[src/rtl/request_unit_if.sv]
// Bundle between the request unit, the instruction/data memories and the control unit.
// master: the request unit; slave: the memory/control-unit side.
interface request_unit_if #(
    parameter int WORD_W = 32
);
    logic              ihit;
    logic [WORD_W-1:0] iload;
    logic              dhit;
    logic              cu_dREN;
    logic              cu_dWEN;
    logic              cu_halt;
    logic              imemREN;
    logic              dmemREN;
    logic              dmemWEN;
    logic [WORD_W-1:0] instruction;
    logic              pc_en;
    logic              halt;
    logic [WORD_W-1:0] instr_count;

    modport master (
        input  ihit, iload, dhit, cu_dREN, cu_dWEN, cu_halt,
        output imemREN, dmemREN, dmemWEN, instruction, pc_en, halt, instr_count
    );

    modport slave (
        output ihit, iload, dhit, cu_dREN, cu_dWEN, cu_halt,
        input  imemREN, dmemREN, dmemWEN, instruction, pc_en, halt, instr_count
    );
endinterface

[src/rtl/request_unit.sv]
// Multicycle fetch/execute/memory sequencer feeding the control unit: holds memory
// requests until acknowledged, pulses pc_en on retirement and counts retired instructions.
//
// state | meaning
// FETCH | instruction read outstanding, IR loads on ihit
// EXEC  | control unit decodes IR; retire, go to MEM, or halt
// MEM   | data request held until dhit
// HALT  | everything idle until reset
module request_unit #(
    parameter int WORD_W = 32
) (
    input  logic          CLK,
    input  logic          nRST,
    request_unit_if.master bus
);
    typedef enum logic [1:0] {
        FETCH = 2'd0,
        EXEC  = 2'd1,
        MEM   = 2'd2,
        HALT  = 2'd3
    } state_t;

    state_t state;
    logic   mem_op;

    assign mem_op = bus.cu_dREN | bus.cu_dWEN;

    // Decoded from state so an async reset drops every request without a clock edge.
    // Write wins over read so an illegal dREN+dWEN never issues a dual request.
    assign bus.imemREN = (state == FETCH);
    assign bus.dmemWEN = (state == MEM) & bus.cu_dWEN;
    assign bus.dmemREN = (state == MEM) & bus.cu_dREN & ~bus.cu_dWEN;
    assign bus.pc_en   = ((state == EXEC) & ~bus.cu_halt & ~mem_op)
                       | ((state == MEM) & bus.dhit);

    always_ff @(posedge CLK or negedge nRST) begin
        if (!nRST) begin
            state           <= FETCH;
            bus.instruction <= '0;
            bus.halt        <= 1'b0;
            bus.instr_count <= '0;
        end else begin
            if (bus.pc_en) begin
                bus.instr_count <= bus.instr_count + WORD_W'(1);
            end
            case (state)
                FETCH: begin
                    if (bus.ihit) begin
                        bus.instruction <= bus.iload;
                        state           <= EXEC;
                    end
                end
                EXEC: begin
                    if (bus.cu_halt) begin
                        bus.halt <= 1'b1;
                        state    <= HALT;
                    end else if (mem_op) begin
                        state <= MEM;
                    end else begin
                        state <= FETCH;
                    end
                end
                MEM: begin
                    if (bus.dhit) begin
                        state <= FETCH;
                    end
                end
                HALT: begin
                    state <= HALT;
                end
                default: begin
                    state <= FETCH;
                end
            endcase
        end
    end
endmodule

[src/flat_wrapper.sv]
// flat-port wrapper written by rule: the top's interface ports become plain ports
module request_unit_flat 
#(
    parameter int WORD_W = 32
)
  (CLK, nRST, bus_ihit, bus_iload, bus_dhit, bus_cu_dREN, bus_cu_dWEN, bus_cu_halt, bus_imemREN, bus_dmemREN, bus_dmemWEN, bus_instruction, bus_pc_en, bus_halt, bus_instr_count);
  request_unit_if #(.WORD_W(WORD_W)) bus_i ();
  input  logic CLK;
  input  logic nRST;
  input wire logic [$bits(bus_i.ihit)-1:0] bus_ihit;
  input wire logic [$bits(bus_i.iload)-1:0] bus_iload;
  input wire logic [$bits(bus_i.dhit)-1:0] bus_dhit;
  input wire logic [$bits(bus_i.cu_dREN)-1:0] bus_cu_dREN;
  input wire logic [$bits(bus_i.cu_dWEN)-1:0] bus_cu_dWEN;
  input wire logic [$bits(bus_i.cu_halt)-1:0] bus_cu_halt;
  output wire logic [$bits(bus_i.imemREN)-1:0] bus_imemREN;
  output wire logic [$bits(bus_i.dmemREN)-1:0] bus_dmemREN;
  output wire logic [$bits(bus_i.dmemWEN)-1:0] bus_dmemWEN;
  output wire logic [$bits(bus_i.instruction)-1:0] bus_instruction;
  output wire logic [$bits(bus_i.pc_en)-1:0] bus_pc_en;
  output wire logic [$bits(bus_i.halt)-1:0] bus_halt;
  output wire logic [$bits(bus_i.instr_count)-1:0] bus_instr_count;
  assign bus_i.ihit = bus_ihit;
  assign bus_i.iload = bus_iload;
  assign bus_i.dhit = bus_dhit;
  assign bus_i.cu_dREN = bus_cu_dREN;
  assign bus_i.cu_dWEN = bus_cu_dWEN;
  assign bus_i.cu_halt = bus_cu_halt;
  assign bus_imemREN = bus_i.imemREN;
  assign bus_dmemREN = bus_i.dmemREN;
  assign bus_dmemWEN = bus_i.dmemWEN;
  assign bus_instruction = bus_i.instruction;
  assign bus_pc_en = bus_i.pc_en;
  assign bus_halt = bus_i.halt;
  assign bus_instr_count = bus_i.instr_count;
  request_unit #(.WORD_W(WORD_W)) u_core (.CLK(CLK), .nRST(nRST), .bus(bus_i));
endmodule
[config.mk]
export PLATFORM = asap7
export DESIGN_NAME = request_unit_flat
export DESIGN_NICKNAME = d
export VERILOG_FILES = /design/src/rtl/request_unit_if.sv /design/src/rtl/request_unit.sv /design/src/flat_wrapper.sv
export SDC_FILE = /design/constraint.sdc
export NUM_CORES = 1
export LEC_CHECK = 0
export BUFFER_PORTS_ARGS = -buffer_cell BUFx2_ASAP7_75t_R
export CAP_MARGIN = 20
export CORE_ASPECT_RATIO = 1.4
export CORE_MARGIN = 1.5
export CORE_UTILIZATION = 36
export CORNER = BC
export DETAILED_ROUTE_END_ITERATION = 12
export PLACE_DENSITY_LB_ADDON = 0.05
export SETUP_SLACK_MARGIN = 2.0
export SYNTH_ARGS = -nofsm -noshare
export SYNTH_HDL_FRONTEND = slang
export SYNTH_SLANG_ARGS = --single-unit
[constraint.sdc]
# times in ps, capacitances in fF
create_clock -name CLK -period 233 [get_ports CLK]
set_input_delay 34.95 -clock CLK [delete_from_list [all_inputs] [get_ports CLK]]
set_output_delay 34.95 -clock CLK [all_outputs]
set_load 1 [all_outputs]
==> impl_metrics.json, run 1 <==
{
  "synth_comb_area_leader": "simple AND/OR/NAND/NOR gates",
  "worst_slack_ps": 12.5,
  "final_cell_mix": "142 x BUFx2, 71 x INVx1, 67 x DFFASRHQNx1, 67 x TIEHIx1, 42 x NOR2x1",
  "clk_latency_ps": 46,
  "cts_buffers": 9,
  "netlist.area_leader.share_pct": 53.2,
  "p_clk_share_pct": 20.6,
  "top_usage_layer": "M2",
  "place_congestion": 0.519,
  "synth_area_um2": 47.7,
  "drc": 0,
  "start_kind": "register",
  "clk_pin_slew_ps": 17,
  "dieWidth_um": 12.7,
  "grt_setup_unrepaired": "false",
  "track_usage_pct": 6.31,
  "crit_path_cell_trace": "INVx2, AND3x1, NOR2x2, INVx1, BUFx2",
  "totalWireLength_um": 1090,
  "worstMarginPinSlew_ps": 81.9,
  "cts.path.max_buffers": 2,
  "worstSetupPathType": "register to output port",
  "m2_usage_pct": 13.3,
  "avgSynthCellArea_um2": 0.147,
  "cts_tree": "done",
  "core_area_um2": 131,
  "nets": 581,
  "tns_ps": 0,
  "rows": 50,
  "setup_viol": 0,
  "worstPathMaxFanout": 5,
  "slew-limit-headroom_pct": 74.4,
  "cp.arrival_ps": 186,
  "wire_per_inst_um": 1.69,
  "switchingPower_w": 0.000563,
  "intPower_w": 0.00112,
  "outcome": "completed",
  "hp-class": "primary input to asynchronous set/reset pin",
  "grt_start_max_net_pins": 48,
  "grt_pass1_vias": 3441,
  "seq_area_frac_synth_pct": 53.2,
  "dpl-instance-area_um2": 61.4,
  "p_leak_nw": 32.2,
  "antenna_left": 0,
  "finalMaxSlewViolations": 0,
  "num_vias": 3551,
  "swShare_pct": 33.5,
  "powerDensity_nw_per_um2": 25400,
  "synth-seq-cells": 67,
  "htree_levels": 3,
  "m4_usage_pct": 2.48,
  "placed_cells": 596,
  "io_pins": 108,
  "cap_violations": 0,
  "synth.distinct_cells": 25,
  "vdd_drop_max_uv": 7020,
  "synth-compound-area-share_pct": 7.24,
  "postLayoutCellArea_um2": 66.0,
  "synth_area_leaders": "DFFASRHQNx1 53%, XNOR2x2 8.1%, NOR2x1 7.9%",
  "p_total_w": 0.00168,
  "final-hold-violation-count": 0,
  "gr-total-overflow": 0,
  "root_buffer": "BUFx4",
  "pre_cts_ws_ps": 23.3,
  "start_util_pct": 36.4,
  "firstDrtPassIters": 3,
  "drive_gt1_share_pct": 38.2,
  "power_frac_comb_pct": 39.0,
  "yosysWarnings": 1,
  "die_h_um": 16.6,
  "synth-simple-area-share_pct": 20.5,
  "slowest_delay_ps": 53,
  "area_growth_pct": 38.2,
  "fin_crit_sh_pct": 94.6,
  "portBuffers": 107,
  "grt_pass1_wl_um": 1730,
  "synth.largest_area_cell": "DFFASRHQNx1",
  "synthXorXnorAreaFrac_pct": 9.89,
  "worst_path_max_delay_cell": "DFFASRHQNx1",
  "grtUsagem3_pct": 12.5,
  "avgViaCountPerCell": 5.49,
  "drtIter0Drc": 103,
  "die-area_um2": 212,
  "synthAdderAreaFrac_pct": 0,
  "critPathRequiredTime_ps": 198,
  "place_hpwl_um": 831,
  "power.share.sequential_pct": 40.4,
  "max_freq_mhz": 4540,
  "endpoint_kind": "output port",
  "syn_inst": 325,
  "layout_commonest_cell": "BUFx2",
  "final.min_clock_period_ps": 220,
  "stdcell_count": 647,
  "skew_ps": 2.73,
  "cts_sinks": 67,
  "n_antenna_cell": 0
}
-- timing repair --
| item | CTS | global route |
|---|---|---|
| resized for setup | 2 | 0 |
| endpoints found under the hold margin | 41 | 4 |
| hold buffers | 29 | 4 |
| pin swaps | 1 | 0 |
| endpoints found under the setup margin | 1 | 1 |
| setup buffers | 1 | 1 |
-- per-stage QoR --
step,util [%],hold slack (ps)
finish,50.3,3.65
global route,50.3,2.42
CTS,50.0,0.0518
detailed placement,46.8,37.5
global placement,46.8,37.5
floorplan,-,18.0
-- power by group through the flow --
stage          combinational [W]  clock, W  sequential [W]
3_5_place_dp            0.000640         0        0.000689
6_report                0.000655  0.000346        0.000677
4_1_cts                 0.000658  0.000353        0.000680
2_1_floorplan           0.000425         0        0.000677
5_1_grt                 0.000696  0.000366        0.000686
3_3_place_gp            0.000636         0        0.000687
-- critical path: cells and delay by family (launching register included) --
family | cells | cell delay [ps]
flops | 1 | 53
buf+inv | 3 | 44
simple gates | 2 | 41
-- Yosys cell counts --
| library cell | n |
|---|---|
| INVx1 | 72 |
| DFFASRHQNx1 | 67 |
| NOR2x1 | 43 |
| AO21x1 | 33 |
| XNOR2x2 | 24 |
| OR4x1 | 17 |
| OR3x1 | 14 |
| BUFx2 | 12 |
| OR5x1 | 7 |
| AND3x1 | 5 |
| XNOR2x1 | 5 |
| AND2x2 | 4 |
| AND4x1 | 4 |
| OR2x2 | 3 |
| AND5x1 | 2 |
| BUFx6f | 2 |
| OAI21x1 | 2 |
| OR3x2 | 2 |
| AOI21x1 | 1 |
| NAND2x1 | 1 |
| NOR3x1 | 1 |
| OA211x2 | 1 |
| OA21x2 | 1 |
| OR3x4 | 1 |
| TIEHIx1 | 1 |
-- path summary, 6_finish.rpt --
kind | from | end | slack, ps | depth (start not counted)
hold / removal | nRST | u_core.bus.instruction[19]$_DFFE_PN0P_ | 4 | 2
max in group asynchronous | nRST | u_core.bus.instr_count[20]$_DFFE_PN0P_ | 155 | 3
setup reg to reg | u_core.bus.instr_count[11]$_DFFE_PN0P_ | u_core.bus.instr_count[26]$_DFFE_PN0P_ | 22 | 5
hold reg to reg | u_core.bus.halt$_DFFE_PN0P_ | u_core.bus.halt$_DFFE_PN0P_ | 37 | 1
setup / recovery | u_core.state[1]$_DFFE_PN0P_ | bus_pc_en | 13 | 5
min in group CLK | bus_iload[31] | u_core.bus.instruction[31]$_DFFE_PN0P_ | 11 | 3
-- registers in the layout, summed over array words and instances, names as in the netlist --
register,count
u_core.bus.halt,1
u_core.bus.instr_count,32
u_core.bus.instruction,32
u_core.state,2
-- cell families after synthesis --
kind of cell,count (synthesis)
AOI/OAI and AO/OA,38
xor gates and xnor gates,29
buffers and inverters,86
DFF,67
other,1
and+or+nand+nor,104
-- metal layers --
metal | vias to the layer above | wire [µm]
M7 | - | 0
M6 | 0 | 0
M5 | 0 | 57
M4 | 62 | 84
M3 | 184 | 529
M2 | 1922 | 423
M1 | 1383 | -
-- area by class of cell --
type,count,area [µm²]
clock buffers,14,1.71
clock inverters,2,0.190
fillers,744,65.2
inverters,72,3.16
multi-input cells,171,18.1
flip-flops and latches,67,25.4
well taps,100,2.92
tie cells,67,2.93
repair buffers,154,11.6
No activity file was read; power rests on OpenSTA's default activity.
==> inputs of run 2 (changes only) <==
--- a/config.mk
+++ b/config.mk
@@ -13,6 +13,7 @@
 export CORNER = BC
 export DETAILED_ROUTE_END_ITERATION = 12
 export PLACE_DENSITY_LB_ADDON = 0.05
+export RECOVER_POWER = 50
 export SETUP_SLACK_MARGIN = 2.0
 export SYNTH_ARGS = -nofsm -noshare
 export SYNTH_HDL_FRONTEND = slang
==> run 2 against run 1 <==
Net effect:
- design area fell by 0.15%
- global-route usage is the same
- first-iteration DRC count decreased by 2.9%
- register-to-register slack about the same
- largest cell class unchanged
- critical path type unchanged
==> impl_metrics.json, run 2 (synthesis gave the netlist of run 1 again) <==
{
  "nets": 581,
  "io_pins": 108,
  "die-area_um2": 212,
  "cp.depth": 5,
  "r2r_slack_ps": 22,
  "worstMarginPinSlew_ps": 152,
  "power_frac_comb_pct": 39.0,
  "vdd_drop_max_uv": 6570,
  "p_clk_share_pct": 20.6,
  "cts_sinks": 67,
  "dieWidth_um": 12.7,
  "wire_per_inst_um": 1.69,
  "cp_top_family": "flip-flops",
  "htree_levels": 3,
  "setup_viol": 0,
  "cts.path.max_buffers": 2,
  "track_usage_pct": 6.31,
  "grt_pass1_vias": 3441,
  "r2r-end": "u_core.bus.instr_count[26]$_DFFE_PN0P_",
  "grt_start_max_net_pins": 48,
  "area_growth_pct": 38.0,
  "rows": 50,
  "largestRegisters": "u_core.bus.instr_count x32, u_core.bus.instruction x32, u_core.state x2",
  "n_antenna_cell": 0,
  "start_util_pct": 36.4,
  "antenna_left": 0,
  "worst_path_max_delay_cell": "DFFASRHQNx1",
  "hp-class": "primary input to asynchronous set/reset pin",
  "switchingPower_w": 0.000562,
  "cp.arrival_ps": 186,
  "slowest_delay_ps": 53,
  "place_hpwl_um": 831,
  "cp_num_buf_inv": 3,
  "m4_usage_pct": 2.48,
  "skew_ps": 2.73,
  "outcome": "completed",
  "swShare_pct": 33.5,
  "grtUsagem3_pct": 12.5,
  "p_total_w": 0.00168,
  "portBuffers": 107,
  "cts_buffers": 9,
  "m2_usage_pct": 13.3,
  "grt_setup_unrepaired": "false",
  "layout_commonest_cell": "BUFx2",
  "crit_path_cell_trace": "INVx2, AND3x1, NOR2x2, INVx1, BUFx2",
  "cap_violations": 0,
  "fin_crit_sh_pct": 94.7,
  "final-hold-violation-count": 0,
  "avgViaCountPerCell": 5.49,
  "firstDrtPassIters": 3,
  "start_kind": "register",
  "clk_pin_slew_ps": 17,
  "r2r-start": "u_core.bus.instr_count[11]$_DFFE_PN0P_",
  "worstSetupPathType": "register to output port",
  "power.share.sequential_pct": 40.4,
  "p_leak_nw": 32.1,
  "max_freq_mhz": 4530,
  "final.min_clock_period_ps": 221,
  "drc": 0,
  "startpoint": "u_core.state[1]$_DFFE_PN0P_",
  "die_h_um": 16.6,
  "ff2ff_path_depth": 5,
  "clk_latency_ps": 46,
  "place_congestion": 0.519,
  "worstPathMaxFanout": 5,
  "totalWireLength_um": 1090,
  "grt_pass1_wl_um": 1730,
  "worst_slack_ps": 12.4,
  "gr-total-overflow": 0,
  "core_area_um2": 131,
  "critPathRequiredTime_ps": 198,
  "powerDensity_nw_per_um2": 25500,
  "drive_gt1_share_pct": 38.0,
  "num_vias": 3551,
  "endpoint": "bus_pc_en",
  "tns_ps": 0,
  "final_cell_mix": "144 x BUFx2, 71 x INVx1, 67 x DFFASRHQNx1, 67 x TIEHIx1, 42 x NOR2x1",
  "pre_cts_ws_ps": 23.3,
  "root_buffer": "BUFx4",
  "slew-limit-headroom_pct": 52.5,
  "finalMaxSlewViolations": 0,
  "drtIter0Drc": 100,
  "intPower_w": 0.00111,
  "cts_tree": "done",
  "top_usage_layer": "M2",
  "endpoint_kind": "output port"
}
run 2: cell count changes in the layout (fill, tap and decap cells not counted):
cell	before	now
BUFx2	142	144
BUFx6f	3	2
AND3x2	1	0
AND3x1	4	5
BUFx3	11	10
run 2: worst min path at each step:
stage | startpoint | to | slack (ps)
finish | nRST | u_core.bus.instruction[19]$_DFFE_PN0P_ | 3
floorplan | nRST | u_core.bus.halt$_DFFE_PN0P_ | 18
global placement | u_core.bus.halt$_DFFE_PN0P_ | u_core.bus.halt$_DFFE_PN0P_ | 37
global route | nRST | u_core.bus.instruction[19]$_DFFE_PN0P_ | 2
detailed placement | u_core.bus.halt$_DFFE_PN0P_ | u_core.bus.halt$_DFFE_PN0P_ | 37
CTS | bus_iload[23] | u_core.bus.instruction[23]$_DFFE_PN0P_ | 0.05
run 2: area by class of cell:
type	count	area, µm²
clock inverter	2	0.190
sequential	67	25.4
tie	67	2.93
clock buffer	14	1.71
timing repair buffer	154	11.5
multi-input combinational	171	18.1
tap	100	2.92
fill	742	65.3
inverter	72	3.16
run 2: through the flow:
step | util (%) | hold WS, ps | area [µm²] | std cells
after floorplan | - | 18.0 | 50.6 | 391
after global placement | 46.8 | 37.5 | 61.4 | 596
after detailed placement | 46.8 | 37.5 | 61.4 | 596
after CTS | 50.0 | 0.0518 | 65.6 | 642
after global routing | 50.2 | 2.19 | 65.9 | 647
final | 50.2 | 3.42 | 65.9 | 647
run 2: power by group through the flow:
stage	clock (W)	sequential, W	combinational (W)
2_1_floorplan	0	0.000677	0.000425
6_report	0.000346	0.000678	0.000654
3_3_place_gp	0	0.000687	0.000636
3_5_place_dp	0	0.000689	0.000640
4_1_cts	0.000353	0.000680	0.000658
5_1_grt	0.000366	0.000687	0.000695
run 2: timing repair:
action | in CTS | in global routing
resized for setup | 2 | 0
pin swaps | 1 | 0
gates cloned | 0 | 0
hold buffers | 29 | 4
hold endpoints to repair | 41 | 4
endpoints found under the setup margin | 1 | 1
setup buffers | 1 | 1
run 2: routing by layer:
layer	wire length [µm]	up-vias	share of wire (%)
M4	85	62	7.8
M1	-	1383	-
M2	423	1920	39
M6	0	0	0
M5	57	0	5.2
M7	0	-	0
M3	529	186	48
